--- src/rtl/uart_pkg.sv ---
// UART shared package: line FSM states, default clock/baud, bit period helper.
// Used by both the receiver and the transmitter so they agree on the bit period.
package uart_pkg;

    localparam int unsigned UART_CLK_FREQ = 100_000_000;
    localparam int unsigned UART_BAUDRATE = 9600;

    typedef enum logic [2:0] {
        IDLE,
        START,
        DATA,
        STOP,
        BREAK
    } uart_state_e;

    // Clocks per bit, truncated the same way on both ends of the link.
    function automatic int unsigned bit_cycles(
        input int unsigned clk_freq,
        input int unsigned baud
    );
        return clk_freq / baud;
    endfunction

endpackage

--- src/rtl/sync_2ff.sv ---
// Two-flop synchronizer for a single asynchronous input.
// Ports: clk, rst_n (sync, active low), d_i (async in), q_o (synced out).
module sync_2ff #(
    parameter logic RST_VAL = 1'b1
) (
    input  logic clk,
    input  logic rst_n,
    input  logic d_i,
    output logic q_o
);

    logic s1_q;
    logic s2_q;

    always_ff @(posedge clk) begin
        if (!rst_n) begin
            s1_q <= RST_VAL;
            s2_q <= RST_VAL;
        end else begin
            s1_q <= d_i;
            s2_q <= s1_q;
        end
    end

    assign q_o = s2_q;

endmodule

--- src/rtl/uart_rx.sv ---
// 8N1 UART receiver with mid-bit sampling and a valid/ready holding register.
// Ports: clk, rst_n (sync, active low), rx (async line), rx_data/rx_valid/
// rx_ready (byte handshake), rx_frame_err and rx_overrun (1-cycle pulses).
// Option: define UART_RX_MAJORITY_EN for 2-of-3 majority sampling
// (needs BIT_CYCLES >= 8; shifts all timing by one cycle).
module uart_rx
    import uart_pkg::*;
#(
    parameter int unsigned CLK_FREQ    = UART_CLK_FREQ,
    parameter int unsigned BAUDRATE    = UART_BAUDRATE,
    parameter int unsigned BIT_CYCLES  = bit_cycles(CLK_FREQ, BAUDRATE),
    parameter int unsigned HALF_CYCLES = BIT_CYCLES / 2
) (
    input  logic       clk,
    input  logic       rst_n,
    input  logic       rx,
    output logic [7:0] rx_data,
    output logic       rx_valid,
    input  logic       rx_ready,
    output logic       rx_frame_err,
    output logic       rx_overrun
);

    localparam logic [15:0] BIT_LAST = 16'(BIT_CYCLES - 1);

    logic rx_s;
    logic bit_s;

    sync_2ff #(
        .RST_VAL(1'b1)
    ) u_sync (
        .clk  (clk),
        .rst_n(rst_n),
        .d_i  (rx),
        .q_o  (rx_s)
    );

`ifdef UART_RX_MAJORITY_EN
    // Decision lands one cycle after the nominal sample point; the two
    // history flops hold the samples at target-1 and target.
    localparam logic [15:0] START_AT = 16'(HALF_CYCLES);

    logic [1:0] hist_q;

    always_ff @(posedge clk) begin
        if (!rst_n) begin
            hist_q <= 2'b11;
        end else begin
            hist_q <= {hist_q[0], rx_s};
        end
    end

    assign bit_s = (hist_q[1] & hist_q[0]) |
                   (hist_q[1] & rx_s) |
                   (hist_q[0] & rx_s);
`else
    localparam logic [15:0] START_AT = 16'(HALF_CYCLES - 1);

    assign bit_s = rx_s;
`endif

    uart_state_e state_q;
    logic [15:0] cnt_q;
    logic [3:0]  idx_q;
    logic [7:0]  sh_q;
    logic [7:0]  data_q;
    logic        valid_q;
    logic        ferr_q;
    logic        ovr_q;

    always_ff @(posedge clk) begin
        if (!rst_n) begin
            state_q <= IDLE;
            cnt_q   <= '0;
            idx_q   <= '0;
            sh_q    <= '0;
            data_q  <= '0;
            valid_q <= 1'b0;
            ferr_q  <= 1'b0;
            ovr_q   <= 1'b0;
        end else begin
            ferr_q <= 1'b0;
            ovr_q  <= 1'b0;
            if (valid_q && rx_ready) begin
                valid_q <= 1'b0;
            end
            unique case (state_q)
                IDLE: begin
                    if (!rx_s) begin
                        state_q <= START;
                        cnt_q   <= '0;
                    end
                end
                START: begin
                    if (cnt_q == START_AT) begin
                        cnt_q <= '0;
                        idx_q <= '0;
                        // A high start sample means a glitch, not a frame.
                        state_q <= bit_s ? IDLE : DATA;
                    end else begin
                        cnt_q <= cnt_q + 16'd1;
                    end
                end
                DATA: begin
                    if (cnt_q == BIT_LAST) begin
                        cnt_q <= '0;
                        sh_q  <= {bit_s, sh_q[7:1]};
                        idx_q <= idx_q + 4'd1;
                        if (idx_q == 4'd7) begin
                            state_q <= STOP;
                        end
                    end else begin
                        cnt_q <= cnt_q + 16'd1;
                    end
                end
                STOP: begin
                    if (cnt_q == BIT_LAST) begin
                        cnt_q <= '0;
                        if (bit_s) begin
                            // Re-arm mid stop bit so the next start edge
                            // can follow immediately.
                            state_q <= IDLE;
                            if (valid_q && !rx_ready) begin
                                ovr_q <= 1'b1;
                            end else begin
                                data_q  <= sh_q;
                                valid_q <= 1'b1;
                            end
                        end else begin
                            state_q <= BREAK;
                            ferr_q  <= 1'b1;
                        end
                    end else begin
                        cnt_q <= cnt_q + 16'd1;
                    end
                end
                BREAK: begin
                    if (rx_s) begin
                        state_q <= IDLE;
                    end
                end
                default: begin
                    state_q <= IDLE;
                end
            endcase
        end
    end

    assign rx_data      = data_q;
    assign rx_valid     = valid_q;
    assign rx_frame_err = ferr_q;
    assign rx_overrun   = ovr_q;

endmodule

--- config.mk ---
export PLATFORM = asap7
export DESIGN_NAME = uart_rx
export DESIGN_NICKNAME = d
export VERILOG_FILES = /design/src/rtl/uart_pkg.sv /design/src/rtl/sync_2ff.sv /design/src/rtl/uart_rx.sv
export SDC_FILE = /design/constraint.sdc
export NUM_CORES = 1
export LEC_CHECK = 0
export BUFFER_PORTS_ARGS = -buffer_cell BUFx2_ASAP7_75t_R
export CORE_ASPECT_RATIO = 2
export CORE_MARGIN = 0.5
export CORE_UTILIZATION = 56
export CORNER = BC
export CTS_BUF_LIST = BUFx4_ASAP7_75t_R
export CTS_CLUSTER_SIZE = 25
export DETAILED_ROUTE_END_ITERATION = 10
export PLACE_DENSITY = 0.78
export SYNTH_ARGS = -nofsm -noshare
export SYNTH_HDL_FRONTEND = slang
export SYNTH_SLANG_ARGS = --single-unit
--- constraint.sdc ---
# times in ps, capacitances in fF
create_clock -name clk -period 440 [get_ports clk]
set_input_delay 88 -clock clk [delete_from_list [all_inputs] [get_ports clk]]
set_output_delay 88 -clock clk [all_outputs]
set_load 2 [all_outputs]
# Word level (Yosys, flattened, before mapping)
# Index checks and enable logic that the tools add are counted.
# totals
regBits	44
input_bits	4
out_inout_bits	11
elab_cells	63
# classes
add_sub_neg	2
n_eq_ne	13
n_mux	23
bitwise_logic	1
reduce_logical	14
# ops
operator	n
two-way mux 16 bit	3
case mux 16 bit (3 select lines)	1
two-way mux 3 bit	7
adder 16 x 1 -> 16 bit (second input constant)	1
== test 16 x 13 -> 1 bit (second input constant)	1
== test 16 x 14 -> 1 bit (second input constant)	1
case mux 3 bit (5 select lines)	1
!= test 2 bit (second input constant)	5
two-way mux 4 bit	2
case mux 4 bit (2 select lines)	1
AND reduction 4 bit	2
two-way mux 1 bit	7
== test 3 x 2 -> 1 bit (second input constant)	2
AND reduction 3 bit	2
AND reduction 6 bit	1
adder 4 x 1 -> 4 bit (second input constant)	1
== test 4 x 3 -> 1 bit (second input constant)	1
AND reduction 2 bit	2
== test 3 x 1 -> 1 bit (second input constant)	1
== test 3 bit (second input constant)	1
logical NOT 3 bit	1
nonzero test 3 bit	1
logical AND 1 bit	2
two-way mux 2 bit	1
5 further kinds	5

# Depth between registers and ports, before layout
# Gate-level depths: netlist of the first run.
# depth
word_depth	6
ltp_mapped	8
depth_no_buf	6

# By module
# From an unflattened synthesis of the first run, not the netlist that was laid out.
# hier_totals
hier_cells	233
hier_area_um2	30.049
# by_module_without_submodules
module	instances	cells_each	area_per_inst_um2	seq_area_each_um2
uart_rx	1	227	29.073	12.247
sync_2ff	1	6	0.977	0.583

# Least setup slack after synthesis of the first run
# No wires, ideal clock.
# synth_timing
path_kind	flip-flop to flip-flop
startpoint	register cnt_q[1]
endpoint	register cnt_q[15]
setup_time_ps	14.9
t_arrival_ps	223.1
required_ps	425.1
path_slack_ps	202.0
stages_incl_launch_ff	8
n_path_buf	1
synth_period_minus_slack_ps	238.0
path_cell_list	DFFHQNx1 OR3x2 OR4x1 OR5x1 BUFx6f OR4x1 XOR2x2 AND2x4
# synth_between
elab_chain_len	3
elab_cells_between_ends	6
classes_between	add/sub (1); eq/ne (2); mux (3)
# synth_lines
item	line	text
start: declaration	uart_rx.sv:63	logic [15:0] cnt_q;
start signal: assignment	uart_rx.sv:101	cnt_q <= cnt_q + 16'd1;
start signal: assignment	uart_rx.sv:113	cnt_q <= cnt_q + 16'd1;
start signal: assignment	uart_rx.sv:134	cnt_q <= cnt_q + 16'd1;
adder 16 x 1 -> 16 bit, or another cell as far along	uart_rx.sv:101, uart_rx.sv:113, uart_rx.sv:134	
two-way mux 16 bit, on equally long branches	uart_rx.sv:95, uart_rx.sv:105, uart_rx.sv:117	
case mux 16 bit (3 select lines) *	uart_rx.sv:87	unique case (state_q)
# Every way passes the cells marked *; elsewhere a longest branch is shown, timed or not.
# A chain may end at the register's enable or synchronous reset.

# Worst setup path in the final report of the first run
# layout_timing
startpoint	register cnt_q[6]
endpoint	register idx_q[0]
# layout_between
elab_chain_len	3
elab_cells_between_ends	5
classes_between	eq/ne (4); reduce/logical (1)
# layout_lines
item	line	text
== test 16 x 14 -> 1 bit / == test 16 x 13 -> 1 bit (equally long branches)	uart_rx.sv:105, uart_rx.sv:95	
!= test 2 bit (no source line)	--	
AND reduction 3 bit (no source line) *	--	
end signal: assignment	uart_rx.sv:108	idx_q <= idx_q + 4'd1;
end: declaration	uart_rx.sv:64	logic [3:0] idx_q;
# Marks and branches as above.

==> run summary, run 1 <==
vias in the first global route = 1923
row cnt = 38
Setup-failing EPs final = 0
status = finished clean
clock root buffer = BUFx4
switch share = 26.5%
Antenna Nets Post-Route = 0
worst skew pair latency = 43 ps
Final Cycle Share = 57.8%
WHS Path Cells = 1
placeable core area = 53.2 µm²
drt pass-1 iters = 3
Worst Tran Pin Value = 119 ps
total die area = 71.9 µm²
Syn Inst Count = 236
Routability Congestion = 0.505
first-pass GRT wire length = 790 µm
M2 WL = 159 µm
prevailing post-synth register cell = DFFHQNx1
RR Endpoint = idx_q[0]
buffer depth of the longest clock path = 2
Comb pwr share = 11.3%
Remaining Overflow, GRT = 0
Worst-path clk slew = 18 ps
Post-layout nets = 251
dpl cells = 316
final core occ = 63.7%
Clock Power Share = 29.6%
hold path endpoint = u_sync.q_o
routed wl M3 = 271 µm
Initial Util = 58.1%
M4 WL = 19 µm
Seq pwr share = 59.1%
crit start category = flop
top sig layer = M5
hold-fix buffers at CTS = 0
H-tree levels = 2
Leak = 20.6 nW
CP endpoint kind = flop
worst r2r src = cnt_q[6]
post-synthesis cell type count = 33
Clock Sink Count = 44
largest net degree at the start of global routing = 31
share of cells above drive strength 1 = 30.2%
CP arrival = 297 ps
Internal = 194 µW
synthesized area = 30.9 µm²
setup bufs post-CTS = 0
total CTS buffers = 5
Avg Vias per Cell = 5.93
Switch Pwr = 70.1 µW
Die X = 6.25 µm
RSZ-0062 raised after global routing = false
crit-path max FO = 20
Syn Area/Cell = 0.131 µm²
Non-Filler Instances = 324
Synth async-reset ratio = 0%
post-synthesis sequential area ratio = 41.5%
fillers = 303
Yosys warnings = 1
pre-CTS setup slack = 179 ps
peak supply drop = 3.77 mV
I/O pin cnt = 15
setup TNS = 0 ps
DRT iter0 DRCs = 39
final hold vios = 0
diode count = 0
Total GRT Usage = 8.71%
synthesized flop and latch total = 44
HP Start = u_sync.s1_q
Hold Crit Class = reg2reg
Gates resized, CTS repair = 0
via count = 1922
max cap viols = 0
power density over the cells = 7810 nW/µm²
area grow syn2layout = 9.57%
CTS tree = done
setup ws final = 186 ps
hold_ws = 30.8 ps
fmax = 3930 MHz
skew final = 2.38 ps
worst reg2reg path depth = 6
worst path required time = 482 ps
critical path class = reg2reg
fin crit period = 254 ps
Final Max Tran Viols = 0
net count after synthesis = 240
WL final = 463 µm
WL/cell = 1.43 µm
max_slew headroom = 62.9%
residual DRC count = 0
Detail Placement HPWL = 348 µm
chip height = 11.5 µm
Port Buffers = 14
r2r setup slk = 186 ps
-- power by group through the flow --
stage	clock (mW)	combinational (mW)	sequential (mW)
floorplan	0	0.0271	0.162
CTS	0.0800	0.0299	0.156
global route	0.0844	0.0311	0.156
global placement	0	0.0296	0.162
finish	0.0784	0.0299	0.156
detailed placement	0	0.0298	0.162
-- cell usage in the layout (no fill, tap or decap) --
| cell type | count |
|---|---|
| AND2x2 | 11 |
| AND2x4 | 1 |
| AND3x1 | 14 |
| AND4x1 | 4 |
| AND5x1 | 1 |
| AO21x1 | 2 |
| AO221x1 | 3 |
| AO32x1 | 2 |
| AOI21x1 | 3 |
| AOI221x1 | 1 |
| BUFx2 | 14 |
| BUFx4 | 5 |
| DFFHQNx1 | 44 |
| INVx1 | 34 |
| INVx2 | 3 |
| NAND2x1 | 28 |
| NAND3x1 | 2 |
| NOR2x1 | 7 |
| NOR3x1 | 2 |
| OA211x2 | 18 |
| OA21x2 | 3 |
| OA31x2 | 1 |
| OAI21x1 | 7 |
| OR2x2 | 8 |
| OR2x4 | 1 |
| OR3x1 | 9 |
| OR3x2 | 1 |
| OR3x4 | 2 |
| OR4x1 | 6 |
| OR5x1 | 3 |
| XNOR2x1 | 1 |
| XNOR2x2 | 3 |
| XOR2x2 | 4 |
-- per-stage QoR --
stage / total power [mW] / cell area (µm²)
after global routing: 0.272 / 33.9
after detailed placement: 0.192 / 33.2
final: 0.264 / 33.9
after CTS: 0.266 / 33.9
after floorplan: 0.189 / 30.9
after global placement: 0.192 / 33.2
-- worst max-delay path, stage by stage (launching register included) --
cell,delay (ps)
DFFHQNx1,50
INVx1,16
OR4x1,35
OR4x1,70
AND2x2,36
OR3x1,20
OA211x2,25
-- worst max path at each step --
stage / to / cells past startpoint / slack (ps) / from
final: idx_q[0] / 6 / 186 / cnt_q[6]
after detailed placement: idx_q[0] / 6 / 179 / cnt_q[6]
after global routing: rx_data[3] / 6 / 177 / cnt_q[6]
after CTS: idx_q[0] / 6 / 184 / cnt_q[6]
after floorplan: cnt_q[15] / 7 / 202 / cnt_q[1]
after global placement: idx_q[0] / 6 / 181 / cnt_q[6]
-- synth_stat cells, types with 2 or more instances --
library cell | instances | area share (%)
OR5x1 | 3 | 1.1
NOR2x1 | 7 | 2.0
AND2x2 | 11 | 3.1
AND3x1 | 14 | 4.0
AND4x1 | 4 | 1.3
XNOR2x2 | 3 | 1.6
XOR2x2 | 4 | 2.1
NAND2x1 | 28 | 7.9
NOR3x1 | 2 | 1.0
DFFHQNx1 | 44 | 42
BUFx2 | 6 | 1.4
OR2x2 | 8 | 2.3
AO32x1 | 2 | 0.75
AO21x1 | 2 | 0.57
OR3x1 | 9 | 2.5
OAI21x1 | 7 | 2.6
OR3x4 | 2 | 0.85
OA21x2 | 3 | 0.99
AO221x1 | 3 | 1.4
NAND3x1 | 2 | 1.0
AOI21x1 | 3 | 1.1
BUFx6f | 3 | 1.4
OA211x2 | 18 | 6.8
OR4x1 | 6 | 2.0
INVx1 | 34 | 4.8
-- layer usage --
metal | up-vias | track usage [%]
M1 | 816 | -
M2 | 1036 | 16.3
M3 | 52 | 19.7
M4 | 18 | 2.20
M5 | 0 | 3.45
M6 | 0 | 0
M7 | - | 0
-- registers in the layout (all words and copies together), names as in the netlist --
name	flops
cnt_q	16
sh_q	8
rx_overrun	1
rx_frame_err	1
rx_valid	1
state_q	3
u_sync.q_o	1
idx_q	4
u_sync.s1_q	1
rx_data	8
-- cell type report --
| cell class | instances | area [µm²] | share of cell area, % |
|---|---|---|---|
| inverters | 34 | 1.49 | 4.39 |
| well taps | 76 | 2.22 | 6.54 |
| flip-flops and latches | 44 | 12.8 | 37.9 |
| clock inverters | 3 | 0.175 | 0.517 |
| repair buffers | 14 | 1.02 | 3.01 |
| clock buffers | 5 | 0.510 | 1.51 |
| multi-input cells | 148 | 15.6 | 46.1 |
-- logic make-up after synthesis --
group	after synthesis	synth area share (%)
AOI/OAI and AO/OA	40	15.7
DFF	44	41.5
and+or+nand+nor	100	30.7
xor gates and xnor gates	8	4.20
buffers and inverters	44	7.92
(Power assumes the default switching activity.)
==> inputs of run 2 (changes only) <==
--- a/config.mk
+++ b/config.mk
@@ -5,6 +5,7 @@
 export SDC_FILE = /design/constraint.sdc
 export NUM_CORES = 1
 export LEC_CHECK = 0
+export ABC_AREA = 1
 export BUFFER_PORTS_ARGS = -buffer_cell BUFx2_ASAP7_75t_R
 export CORE_ASPECT_RATIO = 2
 export CORE_MARGIN = 0.5
==> constraint.sdc (replaced) <==
# times in ps, capacitances in fF
create_clock -name clk -period 260 [get_ports clk]
set_input_delay 52 -clock clk [delete_from_list [all_inputs] [get_ports clk]]
set_output_delay 52 -clock clk [all_outputs]
set_load 2 [all_outputs]
==> run 2 against run 1 <==
  * Area after synthesis grew 32%
  * Count of clock-buffer cells in the layout stayed put
  * Hold slack got worse by 10 ps
  * First-iteration DRC count decreased by 10%
  * Register-to-register slack worse by 140 ps
  * Die area is 27% higher
  * Sequential cell count did not move
  * Global-route usage up 0.13 points
  * Total power grew 89%
  * Clock power is 90% higher
  * Non-clock buffer count increased by 3
  * Critical endpoint is now rx_data[2]
  * Largest cell class unchanged
==> run summary, run 2 <==
status = finished clean
HP Start = rx
Remaining Overflow, GRT = 0 (unchanged)
area of the multi-input gates = 24.0 µm² (+54%)
dpl cells = 412 (+30%)
fillers = 371 (+22%)
Post-layout nets = 335 (+33%)
final core occ = 62.5% (-1.2 points)
Reg with most FFs = cnt_q
CTS tree = done
row cnt = 44 (+16%)
Final Max Tran Viols = 0 (unchanged)
share of cells above drive strength 1 = 23.5% (-6.7 points)
worst path required time = 291 ps (-191 ps)
area grow syn2layout = 8.42%
Leak = 26.0 nW (+26%)
RSZ-0062 raised after global routing = false
drt pass-1 iters = 2 (-1)
Syn Area/Cell = 0.128 µm² (-2.4%)
register area = 12.8 µm² (unchanged)
crit start category = flop
synth top area cells = DFFHQNx1 32%, NAND3x1 8.7%, OAI21x1 8.6%, AOI21x1 8.0%, NOR2x1 6.2%
M2 WL = 230 µm (+45%)
Worst Tran Pin Value = 134 ps (+15.0 ps)
worst r2r src = cnt_q[6]
H-tree levels = 2 (unchanged)
synthesized flop and latch total = 44 (unchanged)
power density over the cells = 11300 nW/µm² (+45%)
critical path class = reg2reg
Die X = 7.03 µm (+12%)
prevailing post-synth register cell = DFFHQNx1
clock root buffer = BUFx4
net count after synthesis = 322 (+34%)
diode count = 0 (unchanged)
Hold Crit Class = in2reg
placeable core area = 70.6 µm² (+33%)
Synth async-reset ratio = 0% (unchanged)
Final Cycle Share = 82.9% (+25 points)
setup bufs post-CTS = 0 (unchanged)
residual DRC count = 0 (unchanged)
commonest cells after routing, fill and taps aside = 52 x INVx1, 44 x DFFHQNx1, 30 x OAI21x1
commonest non-fill, non-tap cell in the layout = INVx1
vias in the first global route = 2298 (+20%)
Yosys top cell area share = 31.6% (-10 points)
chip height = 13.1 µm (+13%)
worst skew pair latency = 44 ps (about the same)
CP endpoint kind = flop
routed wl M3 = 305 µm (+13%)
Yosys warnings = 1 (unchanged)
synthesized area = 40.7 µm² (+32%)
fin crit period = 215 ps (-38.9 ps)
max FFs per register = 16 (unchanged)
Non-Filler Instances = 420 (+30%)
skew final = 2.92 ps (+0.538 ps)
WL final = 578 µm (+25%)
final hold vios = 0 (unchanged)
crit-path max FO = 10 (-50%)
worst reg2reg path depth = 8 (+2)
Gates resized, CTS repair = 0 (unchanged)
Antenna Nets Post-Route = 0 (unchanged)
via count = 2436 (+27%)
Setup-failing EPs final = 0 (unchanged)
setup TNS = 0 ps (unchanged)
CP arrival = 247 ps (-50 ps)
Avg Vias per Cell = 5.80 (-2.2%)
cell with the most instances after synthesis = INVx1
Synth top cells by count = 52 x INVx1, 44 x DFFHQNx1, 30 x OAI21x1
Worst-path clk slew = 21 ps (+3 ps)
hold path endpoint = u_sync.s1_q
DRT iter0 DRCs = 35 (-10%)
largest net degree at the start of global routing = 18 (-42%)
hold-fix buffers at CTS = 0 (unchanged)
M4 WL = 26 µm (+37%)
post-synthesis sequential area ratio = 31.6% (-10 points)
fmax = 4640 MHz (+18%)
Routability Congestion = 0.494 (-2.1%)
max_slew headroom = 58.3% (-4.7 points)
post-synthesis cell type count = 33 (unchanged)
hold_ws = 20.6 ps (-10.2 ps)
total die area = 91.7 µm² (+27%)
Port Buffers = 14 (unchanged)
Detail Placement HPWL = 458 µm (+32%)
r2r setup slk = 45 ps (-141 ps)
buffer depth of the longest clock path = 2 (unchanged)
WHS Path Cells = 2 (+1)
Syn Inst Count = 318 (+35%)
Synth area leader = DFFHQNx1
top sig layer = M5
WL/cell = 1.38 µm (-3.7%)
first-pass GRT wire length = 1020 µm (+29%)
total power = 500 µW (+89%)
peak supply drop = 3.61 mV (-4.3%)
Total GRT Usage = 8.84% (+0.13 points)
total CTS buffers = 5 (unchanged)
RR Endpoint = rx_data[2]
max cap viols = 0 (unchanged)
Clock Sink Count = 44 (unchanged)
Initial Util = 57.6% (-0.49 points)
I/O pin cnt = 15 (unchanged)
run 2: cell count changes after synthesis, sizes merged, moves of 11 or more:
cell,change
OA211,-18
OR3,-11
INV,+22
OAI21,+23
NOR2,+36
NAND3,+20
AOI21,+25
run 2: cells by family after synthesis:
family	after synthesis	synth area share, %
compound gates	70	19.6
xor+xnor	7	2.76
buf+inv	67	9.43
flops	44	31.6
simple gates	130	36.6
run 2: report_power, final:
| group | internal [mW] | switching (mW) | total (mW) |
|---|---|---|---|
| combinational | 0.0217 | 0.0640 | 0.0858 |
| clock | 0.0547 | 0.0947 | 0.149 |
| sequential | 0.259 | 0.00574 | 0.265 |
run 2: metrics by stage:
stage / area (µm²) / setup WS (ps)
after floorplan: 40.7 / 56.7
after global placement: 43.3 / 51.3
after detailed placement: 43.3 / 49.9
after CTS: 44.1 / 42.9
after global routing: 44.1 / 35.6
final: 44.1 / 44.5
run 2: how the worst max path moves through the flow:
stage	start	to	slack (ps)
final	cnt_q[6]	rx_data[2]	45
after global routing	cnt_q[6]	rx_data[2]	36
after floorplan	cnt_q[14]	cnt_q[14]	57
after CTS	cnt_q[6]	rx_data[2]	43
after detailed placement	cnt_q[6]	rx_data[1]	50
after global placement	cnt_q[6]	rx_data[4]	51
run 2: critical path, cell delays in order (launching register included):
cell	delay (ps)
DFFHQNx1	55
INVx2	26
NOR2x1	11
AND2x2	19
NAND3x1	14
NOR3x2	30
INVx3	24
OAI21x1	11
AOI21x1	9
run 2: routing by layer:
layer  vias to the layer above  track usage, %
M6                           0               0
M7                           -               0
M5                           0            3.52
M2                        1322            19.5
M1                        1035               -
M3                          66            18.3
M4                          13            1.65
run 2: area by class of cell:
type	instances	area share [%]
clock buffer	5	1.16
clock inverter	3	0.628
inverter	56	5.82
multi-input combinational	207	54.4
sequential	44	29.1
tap	88	5.82
timing repair buffer	17	3.04
==> inputs of run 3 (changes only) <==
--- a/config.mk
+++ b/config.mk
@@ -5,7 +5,7 @@
 export SDC_FILE = /design/constraint.sdc
 export NUM_CORES = 1
 export LEC_CHECK = 0
-export ABC_AREA = 1
+export ABC_AREA = 0
 export BUFFER_PORTS_ARGS = -buffer_cell BUFx2_ASAP7_75t_R
 export CORE_ASPECT_RATIO = 2
 export CORE_MARGIN = 0.5
==> constraint.sdc (replaced) <==
# times in ps, capacitances in fF
create_clock -name clk -period 220 [get_ports clk]
set_input_delay 44 -clock clk [delete_from_list [all_inputs] [get_ports clk]]
set_output_delay 44 -clock clk [all_outputs]
set_load 2 [all_outputs]
==> run 3 against run 2 <==
  * Sequential cell count unchanged
  * Routed wire length down 19%
  * Clock power up 6%
  * Combinational power down 15%
  * Largest cell class unchanged
  * Cell count down 16%
  * Critical endpoint is now cnt_q[12]
  * First-iteration DRC count unchanged
  * Largest power group unchanged
  * Global-route usage down 0.24 points
==> run summary, run 3 (synthesis results as in run 1) <==
Final Max Tran Viols = 0 (unchanged)
crit-path max cell delay = 42 ps (-13 ps)
critical path class = reg2reg
Levels on crit path = 7 (-1)
worst path required time = 255 ps (-36 ps)
via count = 2066 (-15%)
M2 WL = 151 µm (-34%)
worst skew pair latency = 43 ps (about the same)
skew final = 2.79 ps (-0.130 ps)
Port Buffers = 14 (unchanged)
M4 WL = 16 µm (-38%)
Worst Tran Pin Value = 71.0 ps (-62.6 ps)
peak supply drop = 7.11 mV (+97%)
crit-path max FO = 6 (-4)
worst reg2reg path depth = 7 (-1)
commonest cells after routing, fill and taps aside = 44 x DFFHQNx1, 34 x INVx1, 28 x NAND2x1
total die area = 71.9 µm² (-22%)
DRT iter0 DRCs = 35 (unchanged)
critical path's slowest cell = OR5x1
largest net degree at the start of global routing = 31 (+13)
fmax = 4650 MHz (+0.18%)
I/O pin cnt = 15 (unchanged)
Remaining Overflow, GRT = 0 (unchanged)
fin crit period = 215 ps (-0.379 ps)
routed wl M3 = 287 µm (-5.9%)
delay-heaviest family, CP = simple AND/OR/NAND/NOR gates
buffer depth of the longest clock path = 2 (unchanged)
Reg with most FFs = cnt_q
commonest non-fill, non-tap cell in the layout = DFFHQNx1
first-pass GRT wire length = 778 µm (-24%)
share of cells above drive strength 1 = 37.1% (+14 points)
Die X = 6.25 µm (-11%)
final core occ = 68.4% (+5.9 points)
CP arrival = 250 ps (+3 ps)
placeable core area = 53.2 µm² (-25%)
drt pass-1 iters = 3 (+1)
Detail Placement HPWL = 368 µm (-20%)
Total GRT Usage = 8.60% (-0.24 points)
CP bufs+invs = 1 (-1)
setup bufs post-CTS = 0 (unchanged)
total CTS buffers = 5 (unchanged)
fillers = 299 (-19%)
area grow syn2layout = 17.6%
clock root buffer = BUFx4
max cap viols = 0 (unchanged)
Leak = 24.8 nW (-4.9%)
Setup-failing EPs final = 0 (unchanged)
placed cell areas = 35.7 µm² (-18%)
Clock Sink Count = 44 (unchanged)
hold-fix buffers at CTS = 0 (unchanged)
Routability Congestion = 0.534 (+8.0%)
Final Instance Area = 36.4 µm² (-18%)
WL final = 467 µm (-19%)
Hold Crit Class = in2reg
Worst-path clk slew = 18 ps (-3 ps)
WL/cell = 1.33 µm (-3.3%)
status = finished clean
Final Cycle Share = 97.8% (+15 points)
Post-layout nets = 278 (-17%)
Avg Vias per Cell = 5.89 (+1.5%)
max_slew headroom = 77.8% (+20 points)
max FFs per register = 16 (unchanged)
chip height = 11.5 µm (-12%)
CP Cell Sequence = OR3x2 -> OR4x1 -> OR5x1 -> BUFx3 -> OR3x1 -> XNOR2x1 -> AND2x2
H-tree levels = 2 (unchanged)
CP endpoint kind = flop
CTS tree = done
setup ws final = 4.88 ps (-39.6 ps)
residual DRC count = 0 (unchanged)
RSZ-0062 raised after global routing = false
Initial Util = 58.1% (+0.49 points)
vias in the first global route = 2005 (-13%)
pre-CTS setup slack = 2.13 ps (-47.8 ps)
crit start category = flop
hold_ws = 14.6 ps (-5.99 ps)
final hold vios = 0 (unchanged)
power density over the cells = 14800 nW/µm² (+31%)
WHS Path Cells = 2 (unchanged)
row cnt = 38 (-14%)
diode count = 0 (unchanged)
Antenna Nets Post-Route = 0 (unchanged)
Gates resized, CTS repair = 0 (unchanged)
[run 3: where the power goes]
group | internal [mW] | leakage [nW] | switching, mW
combinational | 0.0311 | 17.1 | 0.0416
sequential | 0.306 | 7.20 | 0.00240
clock | 0.0601 | 0.495 | 0.0978
total | 0.397 | 24.8 | 0.142
[run 3: worst paths after layout]
| path | start | slack (ps) | end |
|---|---|---|---|
| worst max-delay path | cnt_q[2] | 5 | cnt_q[12] |
| worst min-delay path | rx | 15 | u_sync.s1_q |
| worst max register to register | cnt_q[2] | 5 | cnt_q[12] |
| worst min register to register | u_sync.s1_q | 31 | u_sync.q_o |
[run 3: cell type report]
| type | instances | area, µm² | area share [%] |
|---|---|---|---|
| multi-input combinational | 148 | 15.6 | 43.0 |
| sequential | 44 | 12.8 | 35.3 |
| timing repair buffer | 41 | 3.50 | 9.62 |
| tap | 76 | 2.22 | 6.09 |
| inverter | 34 | 1.49 | 4.09 |
| clock buffer | 5 | 0.510 | 1.40 |
| clock inverter | 3 | 0.190 | 0.521 |
[run 3: metal layers]
layer / global-route usage (%) / part of all wire, % / vias up
M1: - / - / 870
M2: 14.9 / 32 / 1139
M3: 20.8 / 61 / 43
M4: 2.27 / 3.4 / 14
M5: 2.66 / 2.4 / 0
M6: 0 / 0 / 0
M7: 0 / 0 / -
[run 3: worst reg2reg max path: stages (launching register included)]
cell and delay, ps:
DFFHQNx1 40, OR3x2 27, OR4x1 28, OR5x1 42, BUFx3 22, OR3x1 25, XNOR2x1 10, AND2x2 16
[run 3: per-stage QoR]
step | power (mW) | setup TNS [ps] | cells
floorplan | 0.378 | -37.6 | 236
global placement | 0.393 | 0 | 343
detailed placement | 0.393 | 0 | 343
CTS | 0.541 | 0 | 351
global route | 0.552 | 0 | 351
finish | 0.539 | 0 | 351
